### config.mk
export PLATFORM = asap7
export DESIGN_NAME = bp_feedback
export DESIGN_NICKNAME = d
export VERILOG_FILES = /design/src/rtl/bp_feedback.sv
export SDC_FILE = /design/constraint.sdc
export NUM_CORES = 1
export LEC_CHECK = 0
export ABC_AREA = 1
export BUFFER_PORTS_ARGS = -buffer_cell BUFx2_ASAP7_75t_R
export CAP_MARGIN = 25
export CORE_ASPECT_RATIO = 1.2
export CORE_MARGIN = 0.75
export CORE_UTILIZATION = 59
export CORNER = BC
export DETAILED_ROUTE_END_ITERATION = 10
export GPL_TIMING_DRIVEN = 0
export PLACE_DENSITY = 0.79
export SYNTH_ARGS = -nofsm -noshare
export SYNTH_HDL_FRONTEND = slang
export SYNTH_SLANG_ARGS = --single-unit
### constraint.sdc
# times in ps, capacitances in fF
create_clock -name clk -period 290 [get_ports clk]
set_input_delay 14.5 -clock clk [delete_from_list [all_inputs] [get_ports clk]]
set_output_delay 14.5 -clock clk [all_outputs]
set_load 0.5 [all_outputs]
### src/rtl/bp_feedback.sv
// bp_feedback: in-order branch outcome tracker producing predictor training updates
module bp_feedback #(
  parameter int TAG_W = 8,
  parameter int DEPTH = 8,
  parameter int ID_W  = 3
) (
  input  logic             clk,
  input  logic             rst,
  input  logic             rdy,
  input  logic             alloc_ce,
  input  logic [TAG_W-1:0] alloc_tag,
  input  logic             alloc_pred,
  output logic [ID_W-1:0]  alloc_id,
  output logic             full,
  input  logic             res_ce,
  input  logic [ID_W-1:0]  res_id,
  input  logic             res_taken,
  input  logic             commit_ce,
  output logic             head_ready,
  input  logic             flush,
  output logic [ID_W:0]    count,
  output logic             out_bp_ce,
  output logic [TAG_W-1:0] out_bp_tag,
  output logic             out_bp_jump,
  output logic             mispredict
);
  logic [DEPTH-1:0] valid_q, resolved_q, pred_q, taken_q;
  logic [TAG_W-1:0] tag_q [DEPTH];
  logic [ID_W-1:0]  head_q, tail_q;
  logic [ID_W:0]    count_q, count_d;
  logic             do_alloc, do_commit;

  assign full       = count_q == (ID_W+1)'(DEPTH);
  assign head_ready = valid_q[head_q] & resolved_q[head_q];
  assign alloc_id   = tail_q;
  assign count      = count_q;
  assign do_alloc   = alloc_ce & ~full;
  assign do_commit  = commit_ce & head_ready;

  // Occupancy moves only when alloc and commit are not both accepted
  always_comb count_d = count_q + (ID_W+1)'(do_alloc) - (ID_W+1)'(do_commit);

  // Record, resolve and retire entries; flush wins over everything else
  always_ff @(posedge clk or negedge rst) begin
    if (!rst) begin
      valid_q     <= '0;
      resolved_q  <= '0;
      pred_q      <= '0;
      taken_q     <= '0;
      for (int i = 0; i < DEPTH; i++) tag_q[i] <= '0;
      head_q      <= '0;
      tail_q      <= '0;
      count_q     <= '0;
      out_bp_ce   <= 1'b0;
      out_bp_tag  <= '0;
      out_bp_jump <= 1'b0;
      mispredict  <= 1'b0;
    end else if (rdy) begin
      if (flush) begin
        valid_q    <= '0;
        resolved_q <= '0;
        head_q     <= '0;
        tail_q     <= '0;
        count_q    <= '0;
        out_bp_ce  <= 1'b0;
        mispredict <= 1'b0;
      end else begin
        if (res_ce && valid_q[res_id]) begin
          resolved_q[res_id] <= 1'b1;
          taken_q[res_id]    <= res_taken;
        end
        if (do_alloc) begin
          valid_q[tail_q]    <= 1'b1;
          resolved_q[tail_q] <= 1'b0;
          tag_q[tail_q]      <= alloc_tag;
          pred_q[tail_q]     <= alloc_pred;
          tail_q             <= tail_q + 1'b1;
        end
        if (do_commit) begin
          valid_q[head_q] <= 1'b0;
          head_q          <= head_q + 1'b1;
          out_bp_tag      <= tag_q[head_q];
          out_bp_jump     <= taken_q[head_q];
        end
        out_bp_ce  <= do_commit;
        mispredict <= do_commit & (taken_q[head_q] ^ pred_q[head_q]);
        count_q    <= count_d;
      end
    end
  end
endmodule

### asap7_excerpts/config.mk
# Excerpt of asap7/config.mk
# The design's config.mk overrides what is set with ?=.
export DONT_USE_CELLS          = *x1p*_ASAP7* *xp*_ASAP7*
export DONT_USE_CELLS          += SDF* ICG*
export IO_PLACER_H             ?= M4
export IO_PLACER_V             ?= M5
export PLACE_DENSITY ?= 0.60
export MIN_ROUTING_LAYER       ?= M2
export MIN_CLK_ROUTING_LAYER   ?= M4
export MAX_ROUTING_LAYER       ?= M7
### asap7_excerpts/tech.lef
# Excerpt of asap7/lef/asap7_tech_1x_201209.lef
LAYER M2
  TYPE ROUTING ;
  DIRECTION HORIZONTAL ;
  WIDTH 0.018 ;
  PITCH 0.045 0.036 ;
END M2
LAYER M3
  TYPE ROUTING ;
  DIRECTION VERTICAL ;
  PITCH 0.036 ;
  WIDTH 0.018 ;
END M3
LAYER M4
  TYPE ROUTING ;
  DIRECTION HORIZONTAL ;
  PITCH 0.048 ;
  WIDTH 0.024 ;
END M4
LAYER M5
  TYPE ROUTING ;
  DIRECTION VERTICAL ;
  PITCH 0.048 ;
  WIDTH 0.024 ;
END M5
LAYER M6
  TYPE ROUTING ;
  DIRECTION HORIZONTAL ;
  PITCH 0.064 ;
  WIDTH 0.032 ;
END M6
LAYER M7
  TYPE ROUTING ;
  DIRECTION VERTICAL ;
  PITCH 0.064 ;
  WIDTH 0.032 ;
  TYPE ROUTING ;
  DIRECTION VERTICAL ;
END M7
# Excerpt of asap7/lef/asap7sc7p5t_28_R_1x_220121a.lef
SITE asap7sc7p5t
  CLASS CORE ;
  SIZE 0.054 BY 0.270 ;
END asap7sc7p5t
### asap7_excerpts/setRC.tcl
# Excerpt of asap7/setRC.tcl
# Resistance in kohm and capacitance in fF, per um of wire. Final timing uses extracted values instead.
set_layer_rc -layer M2 -resistance 4.62311E-02 -capacitance 1.84542E-01
set_layer_rc -layer M3 -resistance 3.63251E-02 -capacitance 1.53955E-01
set_layer_rc -layer M4 -resistance 2.03083E-02 -capacitance 1.89434E-01
set_layer_rc -layer M5 -resistance 1.93005E-02 -capacitance 1.71593E-01
set_layer_rc -layer M6 -resistance 1.18619E-02 -capacitance 1.76146E-01
set_layer_rc -layer M7 -resistance 1.25311E-02 -capacitance 1.47030E-01
set_wire_rc -signal -resistance 3.23151E-02 -capacitance 1.73323E-01
set_wire_rc -clock -resistance 5.13971E-02 -capacitance 1.44549E-01
### asap7_excerpts/cells.lib
/* An excerpt, not the whole library; the values are those that the flow read. Cells: for some kinds
   of gate, the type with the most instances after synthesis of the first run. It also covers part
   of the worst setup path after synthesis of the first run. Some of that path's arcs have their
   delay table, with only the index points near the path's slews and loads. The other tables are
   samples, cut to their first index points. All files have the units and conditions of the first.
   Everything else is left out. */
/* asap7/lib/NLDM/asap7sc7p5t_AO_RVT_FF_nldm_211120.lib.gz */
library (asap7sc7p5t_AO_RVT_FF_nldm_211120) {
  delay_model : table_lookup;
  capacitive_load_unit (1,ff);
  leakage_power_unit : "1pW";
  time_unit : "1ps";
  voltage_unit : "1V";
  nom_temperature : 0;
  nom_voltage : 0.77;
  operating_conditions (PVT_0P77V_0C) {
    process : 1;
    temperature : 0;
    voltage : 0.77;
  }
  lu_table_template (delay_template_7x7_x1) {
    variable_1 : input_net_transition;
    variable_2 : total_output_net_capacitance;
  }
  cell (AOI21x1_ASAP7_75t_R) {
    area : 0.11664;
    pin (Y) {
      direction : output;
      function : "(!A1 * !B) + (!A2 * !B)";
      timing () {
        related_pin : "A2";
        timing_sense : negative_unate;
        timing_type : combinational;
        cell_rise (delay_template_7x7_x1) {
          index_1 ("5, 10, 20");
          index_2 ("0.36, 0.72, 1.44");
          values ( \
            "6.61904, 7.57595, 9.43794", \
            "7.76555, 8.77546, 10.6628", \
            "9.39493, 10.5845, 12.7651" \
          );
        }
      }
    }
    pin (A1) {
      direction : input;
      capacitance : 1.23979;
      rise_capacitance : 1.22328;
      fall_capacitance : 1.23979;
    }
    pin (A2) {
      direction : input;
      capacitance : 1.08977;
      rise_capacitance : 1.08884;
      fall_capacitance : 1.08977;
    }
    pin (B) {
      direction : input;
      capacitance : 1.24162;
      rise_capacitance : 1.24162;
      fall_capacitance : 1.23913;
    }
  }
}
/* asap7/lib/NLDM/asap7sc7p5t_INVBUF_RVT_FF_nldm_220122.lib.gz */
library (asap7sc7p5t_INVBUF_RVT_FF_nldm_211120) {
  lu_table_template (delay_template_7x7_x1) {
    variable_1 : input_net_transition;
    variable_2 : total_output_net_capacitance;
  }
  cell (BUFx6f_ASAP7_75t_R) {
    area : 0.1458;
    pin (Y) {
      direction : output;
      function : "A";
      timing () {
        related_pin : "A";
        timing_sense : positive_unate;
        timing_type : combinational;
        cell_fall (delay_template_7x7_x1) {
          index_1 ("10, 20, 40");
          index_2 ("11.52, 23.04");
          values ( \
            "17.745, 22.5971", \
            "20.795, 25.6444", \
            "25.426, 30.38" \
          );
        }
      }
    }
    pin (A) {
      direction : input;
      capacitance : 1.33316;
      rise_capacitance : 1.33316;
      fall_capacitance : 1.32962;
    }
  }
  cell (INVx1_ASAP7_75t_R) {
    area : 0.04374;
    leakage_power () {
      value : 32.6162;
    }
    pin (Y) {
      direction : output;
      function : "!A";
    }
    pin (A) {
      direction : input;
      capacitance : 0.683716;
      rise_capacitance : 0.683678;
      fall_capacitance : 0.683716;
    }
  }
  cell (INVx6_ASAP7_75t_R) {
    area : 0.11664;
    pin (Y) {
      direction : output;
      function : "!A";
      timing () {
        related_pin : "A";
        timing_sense : negative_unate;
        timing_type : combinational;
        cell_rise (delay_template_7x7_x1) {
          index_1 ("5, 10, 20, 40");
          index_2 ("5.76, 11.52, 23.04");
          values ( \
            "5.78069, 8.4546, 13.6295", \
            "7.34842, 10.0956, 15.4003", \
            "9.58456, 13.2167, 18.8423", \
            "12.6889, 17.5425, 24.853" \
          );
        }
      }
    }
    pin (A) {
      direction : input;
      capacitance : 3.86653;
      rise_capacitance : 3.86653;
      fall_capacitance : 3.86425;
    }
  }
}
/* asap7/lib/NLDM/asap7sc7p5t_SIMPLE_RVT_FF_nldm_211120.lib.gz */
library (asap7sc7p5t_SIMPLE_RVT_FF_nldm_250407) {
  lu_table_template (delay_template_7x7) {
    variable_1 : input_net_transition;
    variable_2 : total_output_net_capacitance;
  }
  cell (AND2x4_ASAP7_75t_R) {
    area : 0.1458;
    pin (Y) {
      direction : output;
      function : "(A * B)";
      timing () {
        related_pin : "A";
        timing_sense : positive_unate;
        timing_type : combinational;
        cell_rise (delay_template_7x7) {
          index_1 ("10, 20, 40");
          index_2 ("2.88, 5.76");
          values ( \
            "15.1338, 17.6328", \
            "16.8354, 19.3491", \
            "19.2631, 21.8257" \
          );
        }
      }
    }
    pin (A) {
      direction : input;
      capacitance : 1.12829;
      rise_capacitance : 1.12829;
      fall_capacitance : 1.10568;
    }
    pin (B) {
      direction : input;
      capacitance : 1.0873;
      rise_capacitance : 1.08537;
      fall_capacitance : 1.0873;
    }
  }
  cell (NAND2x2_ASAP7_75t_R) {
    area : 0.1458;
    pin (Y) {
      direction : output;
      function : "(!A) + (!B)";
      timing () {
        related_pin : "B";
        timing_sense : negative_unate;
        timing_type : combinational;
        cell_fall (delay_template_7x7) {
          index_1 ("10, 20");
          index_2 ("2.88, 5.76, 11.52");
          values ( \
            "8.18775, 11.2237, 17.1119", \
            "10.1078, 13.9841, 20.1783" \
          );
        }
      }
    }
    pin (A) {
      direction : input;
      capacitance : 2.09909;
      rise_capacitance : 2.09909;
      fall_capacitance : 2.03619;
    }
    pin (B) {
      direction : input;
      capacitance : 2.22176;
      rise_capacitance : 2.21795;
      fall_capacitance : 2.22176;
    }
  }
  cell (NOR2x1_ASAP7_75t_R) {
    area : 0.08748;
    cell_leakage_power : 45.8729;
    leakage_power () {
      value : 45.8729;
    }
    pin (Y) {
      direction : output;
      function : "(!A * !B)";
    }
    pin (A) {
      direction : input;
      capacitance : 1.08944;
      rise_capacitance : 1.05275;
      fall_capacitance : 1.08944;
    }
    pin (B) {
      direction : input;
      capacitance : 1.10419;
      rise_capacitance : 1.10419;
      fall_capacitance : 1.10223;
    }
  }
}
/* asap7/lib/NLDM/asap7sc7p5t_SEQ_RVT_FF_nldm_220123.lib */
library (asap7sc7p5t_SEQ_RVT_FF_nldm_220123) {
  power_lut_template (passive_power_template_7x1) {
    variable_1 : input_transition_time;
  }
  cell (DFFASRHQNx1_ASAP7_75t_R) {
    area : 0.37908;
    leakage_power () {
      value : 190.671;
    }
    pin (QN) {
      direction : output;
      function : "IQN";
    }
    pin (CLK) {
      direction : input;
      capacitance : 0.503152;
      rise_capacitance : 0.503152;
      fall_capacitance : 0.502958;
      internal_power () {
        when : "(!D * !RESETN * !SETN * !QN)";
        rise_power (passive_power_template_7x1) {
          index_1 ("5, 10");
          values ( \
            "0.3345, 0.32966" \
          );
        }
      }
    }
    pin (D) {
      direction : input;
      capacitance : 0.623429;
      rise_capacitance : 0.623429;
      fall_capacitance : 0.620511;
    }
    pin (RESETN) {
      direction : input;
      capacitance : 0.802909;
      rise_capacitance : 0.802909;
      fall_capacitance : 0.800303;
    }
    pin (SETN) {
      direction : input;
      capacitance : 1.16446;
      rise_capacitance : 1.16211;
      fall_capacitance : 1.16446;
    }
    ff (IQN,IQNN) {
      clear : "!SETN";
      clocked_on : "CLK";
      next_state : "!D";
      preset : "!RESETN";
    }
  }
}
Word-level counts from Yosys, hierarchy flattened
Index checks and enable logic that the tools add are counted.
- bitwise logic cells: 15
- muxes and demuxes: 41
- eq/ne operators: 1
- $add $sub $neg: 4
- reductions and logical operators: 12
- order comparisons: 9
- operators with widths (operator ; count):
    two-way mux 8 bit ; 13
    bitwise mux 64 bit ; 1
    binary-select mux 8 bit (select 3 bit) ; 1
    demux 8 bit (select 3 bit) ; 1
    AND 8 bit ; 2
    bitwise mux 8 bit ; 2
    NOT 8 bit ; 2
    OR 8 bit ; 2
    binary-select mux 1 bit (select 3 bit) ; 5
    less-than comparator 3 x 4 -> 1 bit (second input constant) ; 3
    two-way mux 3 bit ; 4
    two-way mux 1 bit ; 10
    demux 1 bit (select 3 bit) ; 3
    >= comparator 3 x 1 -> 1 bit (second input constant) ; 3
    AND reduction 3 bit ; 3
    >= comparator 4 bit (second input constant) ; 2
    NOT 3 -> 4 bit ; 2
    adder 3 x 1 -> 3 bit (second input constant) ; 2
    logical AND 1 bit ; 5
    adder 4 x 1 -> 4 bit ; 1
    AND 1 bit ; 4
    equality test 4 bit (second input constant) ; 1
    less-than comparator 4 x 1 -> 1 bit (second input constant) ; 1
    two-way mux 4 bit ; 1
    5 further kinds ; 8
- bits in registers: 117
- logic and storage cells: 101
- output and inout port bits: 20
- input bits: 20

Longest topological paths before layout
Gate-level depths: netlist of the first run.
- depth after elaboration: 11
- depth in mapped cells: 13
- mapped depth without buffers: 12

Least setup slack after synthesis of the first run
Ideal clock, no wire load.
- path type: reg2reg
- from: register head_q[0]
- to: register count_q[2] (netlist: count[2])
- cell stages (with the launch flop): 14
- path buffers: 1
- required time: 275.1 ps
- setup slack: 51.3 ps
- arrival: 223.8 ps
- cells stage by stage: DFFASRHQNx1 -> BUFx6f -> INVx6 -> NAND2x1 -> AOI21x1 -> OAI21x1 -> NAND2x1 -> NAND2x2 -> NOR2x2 -> AND2x4 -> OAI21x1 -> FAx1 -> OR2x2 -> AO32x1
- word-level cells in the longest chain between the ends: 6
- elaborated cells on any way between the ends: 8
- classes of those cells: add/sub: 1; mux: 5; bitwise: 2
- RTL lines (what ; line ; text):
    from (decl) ; 29 ; logic [ID_W-1:0] head_q, tail_q;
    from (signal assigned) ; 81 ; head_q <= head_q + 1'b1;
    binary-select mux 1 bit (select 3 bit) ; 34 ; assign head_ready = valid_q[head_q] & resolved_q[head_q];
    two-way mux 1 bit (implied by the code) ; 34 ;
    AND 1 bit (*) ; 34 ;
    AND 1 bit (*) ; 38 ; assign do_commit = commit_ce & head_ready;
    subtractor 4 x 1 -> 4 bit (*) ; 41 ; always_comb count_d = count_q + (ID_W+1)'(do_alloc) - (ID_W+1)'(do_commit);
    two-way mux 4 bit (*) ; 59 ; if (flush) begin
    to (signal assigned) ; 87 ; count_q <= count_d;
    to (decl) ; 30 ; logic [ID_W:0] count_q, count_d;
Every way passes the cells marked *; elsewhere a longest branch is shown, timed or not. The select of a mux whose other input is x is not followed.
A chain may end at the register's enable or synchronous reset.

Worst setup path after layout of the first run
- from: register count_q[2] (netlist: count[2])
- to: register pred_q[4]
- word-level cells in the longest chain between the ends: 4
- RTL lines (what ; line ; text):
    equality test 4 bit ; 33 ; assign full = count_q == (ID_W+1)'(DEPTH);
    NOT 1 bit ; 37 ; assign do_alloc = alloc_ce & ~full;
    AND 1 bit ; 37 ;
    AND reduction 3 bit (no source line) ; n/a ;
    to (signal, indexed assignment) ; 76 ; pred_q[tail_q] <= alloc_pred;
    to (decl) ; 27 ; logic [DEPTH-1:0] valid_q, resolved_q, pred_q, taken_q;
No other way between the ends.

Cells and area after synthesis of the first run, for the excerpt's cell types
- instances and area (library cell ; count ; area (um2)):
    INVx1 ; 126 ; 5.511
    DFFASRHQNx1 ; 117 ; 44.352
    NOR2x1 ; 92 ; 8.048
    AOI21x1 ; 20 ; 2.333
    NAND2x2 ; 15 ; 2.187
    BUFx6f ; 9 ; 1.312
    AND2x4 ; 3 ; 0.437
    INVx6 ; 2 ; 0.233
    types not in the excerpt (31) ; 336 ; 34.234
    total ; 720 ; 98.648

Cell delays on the worst setup path before layout of the first run
Ideal clock, no wire load.
- path type: reg2reg
- clock arrival at the launching flip-flop: 0.0 ps
- arcs (library cell ; arc ; transitions ; input slew (ps) ; fanout ; load (fF) ; arc delay (ps)):
    DFFASRHQNx1 ; CLK->QN ; rise->fall ; 0.0 ; 2 ; 2.02 ; 41.5
    BUFx6f ; A->Y ; fall->fall ; 22.2 ; 10 ; 11.57 ; 21.3
    INVx6 ; A->Y ; fall->rise ; 13.6 ; 10 ; 9.84 ; 10.3
    NAND2x1 ; B->Y ; rise->fall ; 13.5 ; 1 ; 1.09 ; 7.7
    AOI21x1 ; A2->Y ; fall->rise ; 9.7 ; 1 ; 1.24 ; 10.1
    OAI21x1 ; A1->Y ; rise->fall ; 18.4 ; 1 ; 1.05 ; 8.2
    NAND2x1 ; A->Y ; fall->rise ; 14.5 ; 1 ; 2.22 ; 15.0
    NAND2x2 ; B->Y ; rise->fall ; 19.5 ; 3 ; 3.98 ; 11.5
    NOR2x2 ; B->Y ; fall->rise ; 15.0 ; 4 ; 3.63 ; 11.9
    AND2x4 ; A->Y ; rise->rise ; 16.0 ; 3 ; 4.42 ; 17.5
    OAI21x1 ; A2->Y ; rise->fall ; 11.7 ; 1 ; 1.65 ; 9.3
    FAx1 ; CI->CON ; fall->rise ; 17.6 ; 2 ; 1.64 ; 22.2
    OR2x2 ; A->Y ; rise->rise ; 35.8 ; 1 ; 0.47 ; 20.5
    AO32x1 ; A2->Y ; rise->rise ; 6.0 ; 1 ; 0.62 ; 16.7
- arrival: 223.8 ps
- required time: 275.1 ps
- setup slack: 51.3 ps

==> run metrics, run 1 <==
outcome complete, no violations; CP required 336 ps; flop2flop setup slack 30 ps; grt ovf 0; clock transition at the registers of the reported paths 11 ps; vias in the first global route 6835; LEAKAGE 63.2 nW; Worst Skew 3.69 ps; Max Fclk 3.85 GHz; CP arrival 306 ps; Max-Slew Margin vs Limit 69.7%; Tcrit/Tclk final 89.5%; Die X 13.3 um; VDD IR max 0.00454 V; pin count of the biggest net entering global routing 50; number of max-cap violations 0; Detailed Place HPWL 1550 um; 1st-pass router iterations 4; Hold WS 1.89 ps; Avg Inst Size Synth 0.137 sq um; setup violators final 0; Antenna Nets Post-Route 0; M3 wire length 1210 um; setup TNS 0 ps; P per Cell Area 14400 nW/um^2; RSZ-0062 raised after global routing false; share of cells above drive strength 1 25.1%; critical path startpoint category register; Worst-Skew Late Latency 62 ps; Comb power frac 24.3%; cells after synthesis 720; min-delay src res_id[1]; R2R depth 11; Post-CTS Setup Bufs 0; Filler cells 891; Setup Crit Path Kind register to register; Yosys reg bits 117; Setup WS post-layout 30.3 ps; Seq/Total Area, Yosys 45.0%; CTS Root Cell BUFx4; 1st-iter DRT viols 129; Worst Path Max Fanout 10; endpoint type of the worst setup path register; first-pass GRT wire length 3430 um; num rows 52; Placer Congestion 0.581; IO Port Bufs 38; GRT Overall Usage 13.1%; Area Growth Syn to Fin 18.2%; Synth warnings 1; number of max-slew violations in the final report 0; DRC violation count after routing 0; NetSw 0.000523 W; H-tree Lvls 4; clock sinks 117; HP Class input pin to register; M2 WL 675 um; CTS max path bufs 2; Ports 40; Clock power frac 39.7%; final wirelength 2150 um; routed length on M4 202 um; vias after detailed routing 7193; Synth Cell Area 98.6 sq um; die height 15.7 um; Worst Hold Endpoint taken_q[5]; TritonCTS Buffers 17; Final Hold Fails 0; reg2reg start count[2]; Core Region 165 sq um; pre-CTS WS 35.5 ps; sequential power share 36.0%; DP Area 110 sq um; Vias/cell 6.96; Worst-Margin Slew 97.0 ps; RR Endpoint pred_q[4]; Initial Util 59.7%; WL/cell 2.08 um; total die area 208 sq um; sw frac 31.2%; post-synth cell types 39; # diodes 0; Cell Int Power 0.00115 W; post-layout min period 260 ps; post-route cell area 117 sq um; worst hold stages 5; CTS tree built; Layout Nets 939
worst max-delay path by stage:
stage,from,endpoint,slack [ps],depth (start not counted)
global route,count[2],pred_q[4],24,11
global placement,head_q[0],count[2],40,13
detailed placement,head_q[0],count[2],35,13
floorplan,head_q[0],count[2],51,13
finish,count[2],pred_q[4],30,11
CTS,head_q[0],count[2],33,13
stage by stage:
| step | power, W | util, % | instances |
|---|---|---|---|
| final | 0.00168 | 70.6 | 1033 |
| after global routing | 0.00172 | 70.6 | 1033 |
| after CTS | 0.00167 | 70.5 | 1032 |
| after detailed placement | 0.00101 | 66.7 | 980 |
| after global placement | 0.000995 | 66.3 | 978 |
| after floorplan | 0.000937 | - | 836 |
synthesized netlist by cell type (all sizes together):
| cell type | n | area share [%] |
|---|---|---|
| AND2 | 7 | 0.80 |
| AND3 | 25 | 2.3 |
| AND4 | 6 | 0.64 |
| AO21 | 94 | 8.4 |
| AO22 | 27 | 3.6 |
| AO221 | 4 | 0.59 |
| AO32 | 3 | 0.35 |
| AOI21 | 20 | 2.4 |
| BUF | 33 | 3.4 |
| DFFASRHQN | 117 | 45 |
| FA | 1 | 0.21 |
| INV | 137 | 6.5 |
| NAND2 | 48 | 5.1 |
| NAND3 | 1 | 0.16 |
| NOR2 | 96 | 8.7 |
| OA21 | 44 | 4.6 |
| OA22 | 1 | 0.15 |
| OAI21 | 32 | 3.8 |
| OAI22 | 11 | 1.6 |
| OR2 | 3 | 0.27 |
| OR4 | 1 | 0.10 |
| TIEHI | 1 | 0.044 |
| XNOR2 | 3 | 0.49 |
| XOR2 | 5 | 0.81 |
cell families after synthesis:
group                      after synthesis  share of synthesized area (%)
and+or+nand+nor                        187                           18.2
buffers and inverters                  170                           9.87
xor gates and xnor gates                 8                           1.30
DFF                                    117                           45.0
AOI/OAI and AO/OA                      236                           25.4
other                                    1                         0.0443
adders and majority gates                1                          0.207
repair_timing:
action / 4_1_cts / 5_1_grt
hold endpoints to repair: 94 / 1
hold buffers: 22 / 1
resized for setup: 0 / 0
layout make-up:
class                      count  area, sq um  share of cell area (%)
buffer                        33         3.37                    2.89
clock buffer                  23         4.17                    3.58
clock inverter                 7        0.583                   0.500
inverter                     137         6.37                    5.46
multi-input combinational    432         44.5                    38.2
sequential                   117         44.4                    38.0
tap                          104         3.03                    2.60
tie                          117         5.12                    4.39
timing repair buffer          63         5.10                    4.38
critical path: stages (launching register included):
cell	delay, ps
DFFASRHQNx1	55
INVx4	14
NOR2x2	10
INVx2	7
OAI21x1	22
NOR2x2	17
AND3x2	29
NAND2x2	21
BUFx6f	23
NAND2x1	9
OA21x2	16
BUFx2	12
power by group through the flow:
stage	Combinational, W	Sequential, W	Clock [W]
floorplan	0.000331	0.000606	0
global placement	0.000384	0.000611	0
detailed placement	0.000394	0.000612	0
CTS	0.000405	0.000603	0.000666
global route	0.000427	0.000607	0.000686
finish	0.000408	0.000603	0.000666
layout by cell type, fill, tap and decap left out, types with 5 or more instances in the layout:
master	count
AND3x1	18
AND3x2	7
AND4x1	5
AO21x1	88
AO21x2	6
AO22x1	27
AOI21x1	20
BUFx10	16
BUFx2	80
BUFx3	6
BUFx6f	9
DFFASRHQNx1	117
INVx1	126
INVx2	5
INVx3	5
NAND2x1	33
NAND2x2	15
NOR2x1	92
OA21x2	44
OAI21x1	32
OAI22x1	11
TIEHIx1	117
XOR2x2	5
metal layers:
layer,global-route usage (%),vias up,share of wire [%]
M3,30.8,523,57
M2,26.4,4000,31
M4,3.26,66,9.4
M1,-,2604,-
M6,0,0,0
M7,0,-,0
M5,2.96,0,2.5
flip-flops by register name, summed over array words and instances, names as in the netlist:
| signal | flops |
|---|---|
| tag_q | 64 |
| mispredict | 1 |
| taken_q | 8 |
| count | 4 |
| valid_q | 8 |
| out_bp_tag | 8 |
| resolved_q | 8 |
| out_bp_ce | 1 |
| out_bp_jump | 1 |
| pred_q | 8 |
| head_q | 3 |
| alloc_id | 3 |
Note: power is estimated with default switching activity, not from simulation.
==> run 2, diff against run 1 <==
Settings changed: ABC_AREA 1 to unset, CORE_UTILIZATION 59 to 56.
Clock period 290 ps to 215 ps, I/O delays scaled along.
==> run 2 against run 1 <==
  * Synthesized cell count decreased by 2.5%
  * Sequential power increased by 61%
  * Sequential share of layout area is 1.1 points lower
  * Register-to-register slack worse by 110 ps
  * The flow now finishes with violations (negative setup slack)
  * Critical path depth increased by 2
  * Critical path type unchanged
  * Setup slack worse by 110 ps
==> run metrics, run 2 <==
post-route cell area 120 sq um (was 117 sq um); violated checks negative setup slack; Max Fclk 3.43 GHz (was 3.85 GHz); Worst-Skew Late Latency 64 ps (was 62 ps); Avg Inst Size Synth 0.137 sq um (about the same); Yosys top cell area share 46.0% (was 45.0%); HP Class input pin to register (unchanged); post-synthesis xor/xnor area fraction 0.332% (was 1.30%); Yosys top cell by area DFFASRHQNx1 (unchanged); Yosys reg bits 117 (unchanged); pre-CTS WS -84.0 ps (was 35.5 ps); cells after synthesis 702 (was 720); Worst Skew 5.90 ps (was 3.69 ps); CP required 261 ps (was 336 ps); vias in the first global route 7074 (was 6835); GRT Overall Usage 13.2% (was 13.1%); DP Area 108 sq um (was 110 sq um); Max-Slew Margin vs Limit 77.0% (was 69.7%); Detailed Place HPWL 1570 um (was 1550 um); slowest stage cell, crit path DFFASRHQNx1 (unchanged); Post-synth top flop DFFASRHQNx1 (unchanged); clock sinks 117 (unchanged); Adder-Cell Fraction of Synth Area 0.212% (was 0.207%); Synth warnings 1 (unchanged); Compound-Gate Fraction of Synth Area 23.6% (was 25.4%); 1st-iter DRT viols 191 (was 129); most frequent cells in the layout 117 x DFFASRHQNx1, 117 x TIEHIx1, 116 x BUFx2 (was 126 x INVx1, 117 x DFFASRHQNx1, 117 x TIEHIx1); worst path cell trace BUFx6f -> BUFx12f -> NAND2x2 -> OA21x2 -> AO21x1 -> OA21x2 -> AND4x2 -> NOR2x2 -> OR2x2 -> FAx1 -> XOR2x2 -> AND3x1 -> AO21x1 (was INVx4 -> NOR2x2 -> INVx2 -> OAI21x1 -> NOR2x2 -> AND3x2 -> NAND2x2 -> BUFx6f -> NAND2x1 -> OA21x2 -> BUFx2); Tcrit/Tclk final 136% (was 89.5%); max reg flops 64 (unchanged); setup violators final 27 (was 0); RSZ-0062 raised after global routing true (was false); first-pass GRT wire length 3510 um (was 3430 um); grt ovf 0 (unchanged); CTS Root Cell BUFx4 (unchanged); Synth top cells by count 117 x DFFASRHQNx1, 108 x AO21x1, 80 x INVx1, 73 x NOR2x1, 60 x NAND2x1 (was 126 x INVx1, 117 x DFFASRHQNx1, 92 x NOR2x1, 88 x AO21x1, 44 x OA21x2); CP arrival 338 ps (was 306 ps); CTS tree built (unchanged); endpoint type of the worst setup path register (unchanged); Setup WS post-layout -76.8 ps (was 30.3 ps); WL/cell 2.10 um (was 2.08 um); vias after detailed routing 7530 (was 7193); VDD IR max 0.00755 V (was 0.00454 V); number of max-slew violations in the final report 0 (unchanged); critical path startpoint category register (unchanged); DRC violation count after routing 0 (unchanged); post-synth cell types 37 (was 39); num rows 53 (was 52); Placer Congestion 0.586 (was 0.581); Core Region 171 sq um (was 165 sq um); share of cells above drive strength 1 31.6% (was 25.1%); Initial Util 56.5% (was 59.7%); main combinational cell family by area after synthesis compound AO/OA/AOI/OAI gates (unchanged); H-tree Lvls 4 (unchanged); Final Hold Fails 0 (unchanged); Vias/cell 7.06 (was 6.96); Synth Cell Area 96.5 sq um (was 98.6 sq um); Die X 13.5 um (was 13.3 um); pin count of the biggest net entering global routing 53 (was 50); post-layout min period 292 ps (was 260 ps); Worst-Margin Slew 73.5 ps (was 97.0 ps); total die area 214 sq um (was 208 sq um); Setup Crit Path Kind register to register (unchanged); P per Cell Area 20700 nW/um^2 (was 14400 nW/um^2); largest stage delay on the critical path 43 ps (was 55 ps); LEAKAGE 70.5 nW (was 63.2 nW); TritonCTS Buffers 17 (unchanged); Simple-Gate Fraction of Synth Area 21.7% (was 18.2%); Ports 40 (unchanged); 1st-pass router iterations 4 (unchanged); Seq/Total Area, Yosys 46.0% (was 45.0%); die height 15.9 um (was 15.7 um); ys async rst share 100% (unchanged); final wirelength 2240 um (was 2150 um); number of max-cap violations 0 (unchanged); Area Growth Syn to Fin 24.5% (was 18.2%); CP top delay family simple AND/OR/NAND/NOR gates (unchanged); WP buf/inv 2 (was 4); CTS max path bufs 2 (unchanged); # diodes 0 (unchanged); Filler cells 855 (was 891); Worst Path Max Fanout 8 (was 10); IO Port Bufs 37 (was 38); clock transition at the registers of the reported paths 11 ps (about the same); Top reg by flops tag_q (unchanged); top cells by area, synth DFFASRHQNx1 46%, AO21x1 9.8%, NOR2x1 6.6%, NAND2x1 5.4%, OA211x2 5.3% (was DFFASRHQNx1 45%, NOR2x1 8.2%, AO21x1 7.8%, INVx1 5.6%, OA21x2 4.6%); Layout Nets 969 (was 939); Antenna Nets Post-Route 0 (unchanged); count leader, synth DFFASRHQNx1 (was INVx1); outcome complete, but fails checks (was complete, no violations)
-- run 2: changes by cell type after synthesis, sizes merged, moves of 22 or more --
cell,before,now
OR3,0,24
OAI21,32,8
OA21,44,11
AO22,27,5
OA211,0,44
INV,137,81
NOR2,96,73
-- run 2: cell families after synthesis --
kind of cell    Yosys count
simple gates            233
flops                   117
fa+ha+maj                 1
other cells               1
buf+inv                 131
compound gates          217
xor+xnor                  2
-- run 2: layer usage --
| metal | global-route usage (%) | wire length (um) | vias up |
|---|---|---|---|
| M7 | 0 | 0 | - |
| M6 | 0 | 0 | 0 |
| M5 | 2.73 | 40 | 0 |
| M4 | 3.08 | 216 | 48 |
| M3 | 31.4 | 1290 | 541 |
| M2 | 26.6 | 693 | 4194 |
| M1 | - | - | 2747 |
-- run 2: final cells by class --
cell class	instances	area (sq um)	share of cell area, %
plain buffers	37	3.75	3.12
clock buffers	22	3.99	3.32
clock inverters	10	0.860	0.716
inverters	81	3.65	3.03
multi-input cells	453	44.9	37.4
flip-flops and latches	117	44.4	36.9
well taps	106	3.09	2.57
tie cells	117	5.12	4.26
repair buffers	124	10.4	8.66
-- run 2: worst min-delay path, stage by stage --
cell	delay (ps)
BUFx2	10
BUFx2	14
INVx1	12
AND3x1	14
OA21x2	16
-- run 2: stage by stage --
stage / setup TNS [ps] / util, % / power, W / cells / hold WS [ps]
floorplan: -142 / - / 0.00143 / 818 / -6.15
global placement: -1131 / 63.1 / 0.00152 / 961 / 34.7
detailed placement: -1248 / 63.5 / 0.00153 / 963 / 13.8
CTS: -661 / 70.1 / 0.00248 / 1067 / 0.959
global route: -943 / 70.4 / 0.00256 / 1067 / 0.800
finish: -795 / 70.4 / 0.00249 / 1067 / 2.02
-- run 2: final timing paths --
check | from | endpoint | slack [ps] | cells after the start
worst max-delay path | head_q[0] | count[2] | -77 | 13
worst max register to register | head_q[0] | count[2] | -77 | 13
worst min register to register | out_bp_ce | out_bp_ce | 40 | 1
worst min-delay path | res_id[0] | taken_q[0] | 2 | 5
max in group asynchronous | rst | tag_q[20] | 98 | 8
min in group asynchronous | rst | taken_q[7] | 10 | 6
-- run 2: what timing repair did --
item / CTS / global route
pin swaps: 21 / 16
gates resized for setup: 30 / 18
gates cloned: 3 / 0
hold buffers: 55 / 2
setup endpoints to repair: 107 / 53
endpoints found under the hold margin: 162 / 4
setup buffers: 21 / 5
-- run 2: power by group --
| part | internal (W) | total (W) | switching [W] |
|---|---|---|---|
| Clock | 0.000536 | 0.000907 | 0.000371 |
| Combinational | 0.000341 | 0.000612 | 0.000271 |
| Sequential | 0.000859 | 0.000970 | 0.000111 |
| Total | 0.00174 | 0.00249 | 0.000753 |
==> run 3, diff against run 2 <==
Clock period 215 ps to 240 ps, I/O delays scaled along.
==> run 3 against run 2 <==
  * Clock skew shrank 2.0 ps
  * The run still ends with negative setup slack unresolved
  * First-iteration DRC count rose by 7.9%
  * Critical path type unchanged
  * Via count about the same
  * Critical endpoint unchanged
==> run metrics, run 3 (synthesis gave the netlist of run 2 again) <==
first-pass GRT wire length 3540 um (was 3510 um); critical path startpoint category register (unchanged); worst hold stages 5 (unchanged); LEAKAGE 66.3 nW (was 70.5 nW); post-layout min period 291 ps (was 292 ps); Worst-Skew Late Latency 62 ps (was 64 ps); R2R depth 13 (unchanged); total die area 214 sq um (unchanged); number of max-slew violations in the final report 0 (unchanged); Core Region 171 sq um (unchanged); clock transition at the registers of the reported paths 11 ps (about the same); flop2flop setup slack -51 ps (was -77 ps); Final Hold Fails 0 (unchanged); Die X 13.5 um (unchanged); CTS max path bufs 2 (unchanged); Layout Nets 955 (was 969); share of cells above drive strength 1 29.9% (was 31.6%); CTS tree built (unchanged); M3 Use GR 32.0% (was 31.4%); clock sinks 117 (unchanged); final wirelength 2230 um (was 2240 um); Power, Total 0.00221 W (was 0.00249 W); DRC violation count after routing 0 (unchanged); pin count of the biggest net entering global routing 63 (was 53); H-tree Lvls 4 (unchanged); Detailed Place HPWL 1570 um (about the same); number of max-cap violations 0 (unchanged); DP Area 108 sq um (about the same); most frequent cells in the layout 117 x DFFASRHQNx1, 117 x TIEHIx1, 116 x BUFx2 (unchanged); area of the multi-input gates 44.5 sq um (was 44.9 sq um); min-delay src alloc_tag[1] (was res_id[0]); setup violators final 9 (was 27); Vias/cell 7.15 (was 7.06); Register Area 44.4 sq um (unchanged); grt ovf 0 (unchanged); HP Class input pin to register (unchanged); Core Util, Final 68.8% (was 70.4%); reg2reg start head_q[0] (unchanged); Initial Util 56.5% (unchanged); Top reg by flops tag_q (unchanged); RR Endpoint count[2] (unchanged); Max-Slew Margin vs Limit 42.1% (was 77.0%); WL/cell 2.12 um (was 2.10 um); Hold WS 2.48 ps (was 2.02 ps); IO Port Bufs 37 (unchanged); vias in the first global route 7145 (was 7074); Tcrit/Tclk final 121% (was 136%); die height 15.9 um (unchanged); setup TNS -133 ps (was -795 ps); P per Cell Area 18800 nW/um^2 (was 20700 nW/um^2); Antenna Nets Post-Route 0 (unchanged); Worst Skew 3.87 ps (was 5.90 ps); VDD IR max 0.00736 V (was 0.00755 V); vias after detailed routing 7534 (was 7530); 1st-iter DRT viols 206 (was 191); num rows 53 (unchanged); max reg flops 64 (unchanged); Placer Congestion 0.556 (was 0.586); GRT Overall Usage 13.3% (was 13.2%); Worst Hold Endpoint tag_q[33] (was taken_q[0]); GR Util M4 2.92% (was 3.08%); endpoint type of the worst setup path register (unchanged); Area Growth Syn to Fin 21.7% (was 24.5%); gr busiest metal M3 (unchanged); 1st-pass router iterations 4 (unchanged); Setup Crit Path Kind register to register (unchanged); Ports 40 (unchanged); TritonCTS Buffers 17 (unchanged); RSZ-0062 raised after global routing true (unchanged); Setup WS post-layout -51.4 ps (was -76.8 ps); Worst Path Max Fanout 8 (unchanged); Worst-Margin Slew 185 ps (was 73.5 ps); CP arrival 338 ps (about the same); Filler cells 895 (was 855); # diodes 0 (unchanged); violated checks negative setup slack (unchanged); CP required 287 ps (was 261 ps); M2 Track Usage GR 26.0% (was 26.6%); Max Fclk 3.43 GHz (about the same); post-route cell area 117 sq um (was 120 sq um); CTS Root Cell BUFx4 (unchanged); outcome complete, but fails checks (unchanged)
[run 3: critical path, cell delays in order, from the launching register on]
cell	delay, ps
DFFASRHQNx1	42
BUFx6f	19
BUFx12f	16
NAND2x2	6
OA21x2	17
AO21x1	17
OA21x2	19
AND4x2	30
NOR2x2	9
OR2x2	19
FAx1	19
XOR2x2	30
AND3x1	17
AO21x1	12
[run 3: layer usage]
layer	wire length, um	vias up
M1	-	2719
M7	0	-
M6	0	0
M3	1290	522
M4	190	60
M2	695	4233
M5	52	0
[run 3: area by class of cell]
cell class / instances / area share (%)
Clock inverter: 10 / 0.732
Inverter: 81 / 3.08
Multi-Input combinational cell: 453 / 37.8
Tap cell: 106 / 2.63
Tie cell: 117 / 4.36
Clock buffer: 22 / 3.44
Timing Repair Buffer: 103 / 6.78
Buffer: 44 / 3.40
Sequential cell: 117 / 37.8
[run 3: timing repair]
item                       4_1_cts  5_1_grt
pin swaps                        2        8
setup endpoints to repair       36       43
hold endpoints to repair       154        0
hold buffers                    52        0
gates resized for setup          4       10
setup buffers                    4        9
[run 3: stage by stage]
stage | std cells | setup slack (ps)
final | 1053 | -51.4
after global routing | 1053 | -59.2
after global placement | 961 | -55.7
after detailed placement | 962 | -60.0
after CTS | 1049 | -55.0
after floorplan | 818 | -45.7
[run 3: how the worst max path moves through the flow]
| stage | startpoint | to | slack, ps | depth (start not counted) |
|---|---|---|---|---|
| after global placement | head_q[0] | count[2] | -56 | 14 |
| after global routing | head_q[0] | count[2] | -59 | 13 |
| after detailed placement | head_q[0] | count[2] | -60 | 14 |
| final | head_q[0] | count[2] | -51 | 13 |
| after CTS | head_q[0] | count[2] | -55 | 14 |
| after floorplan | head_q[0] | count[2] | -46 | 14 |
[run 3: where the power goes]
| group | switching [W] | internal, W |
|---|---|---|
| Clock | 0.000333 | 0.000484 |
| Sequential | 0.000100 | 0.000771 |
| Combinational | 0.000236 | 0.000289 |
| Total | 0.000670 | 0.00154 |
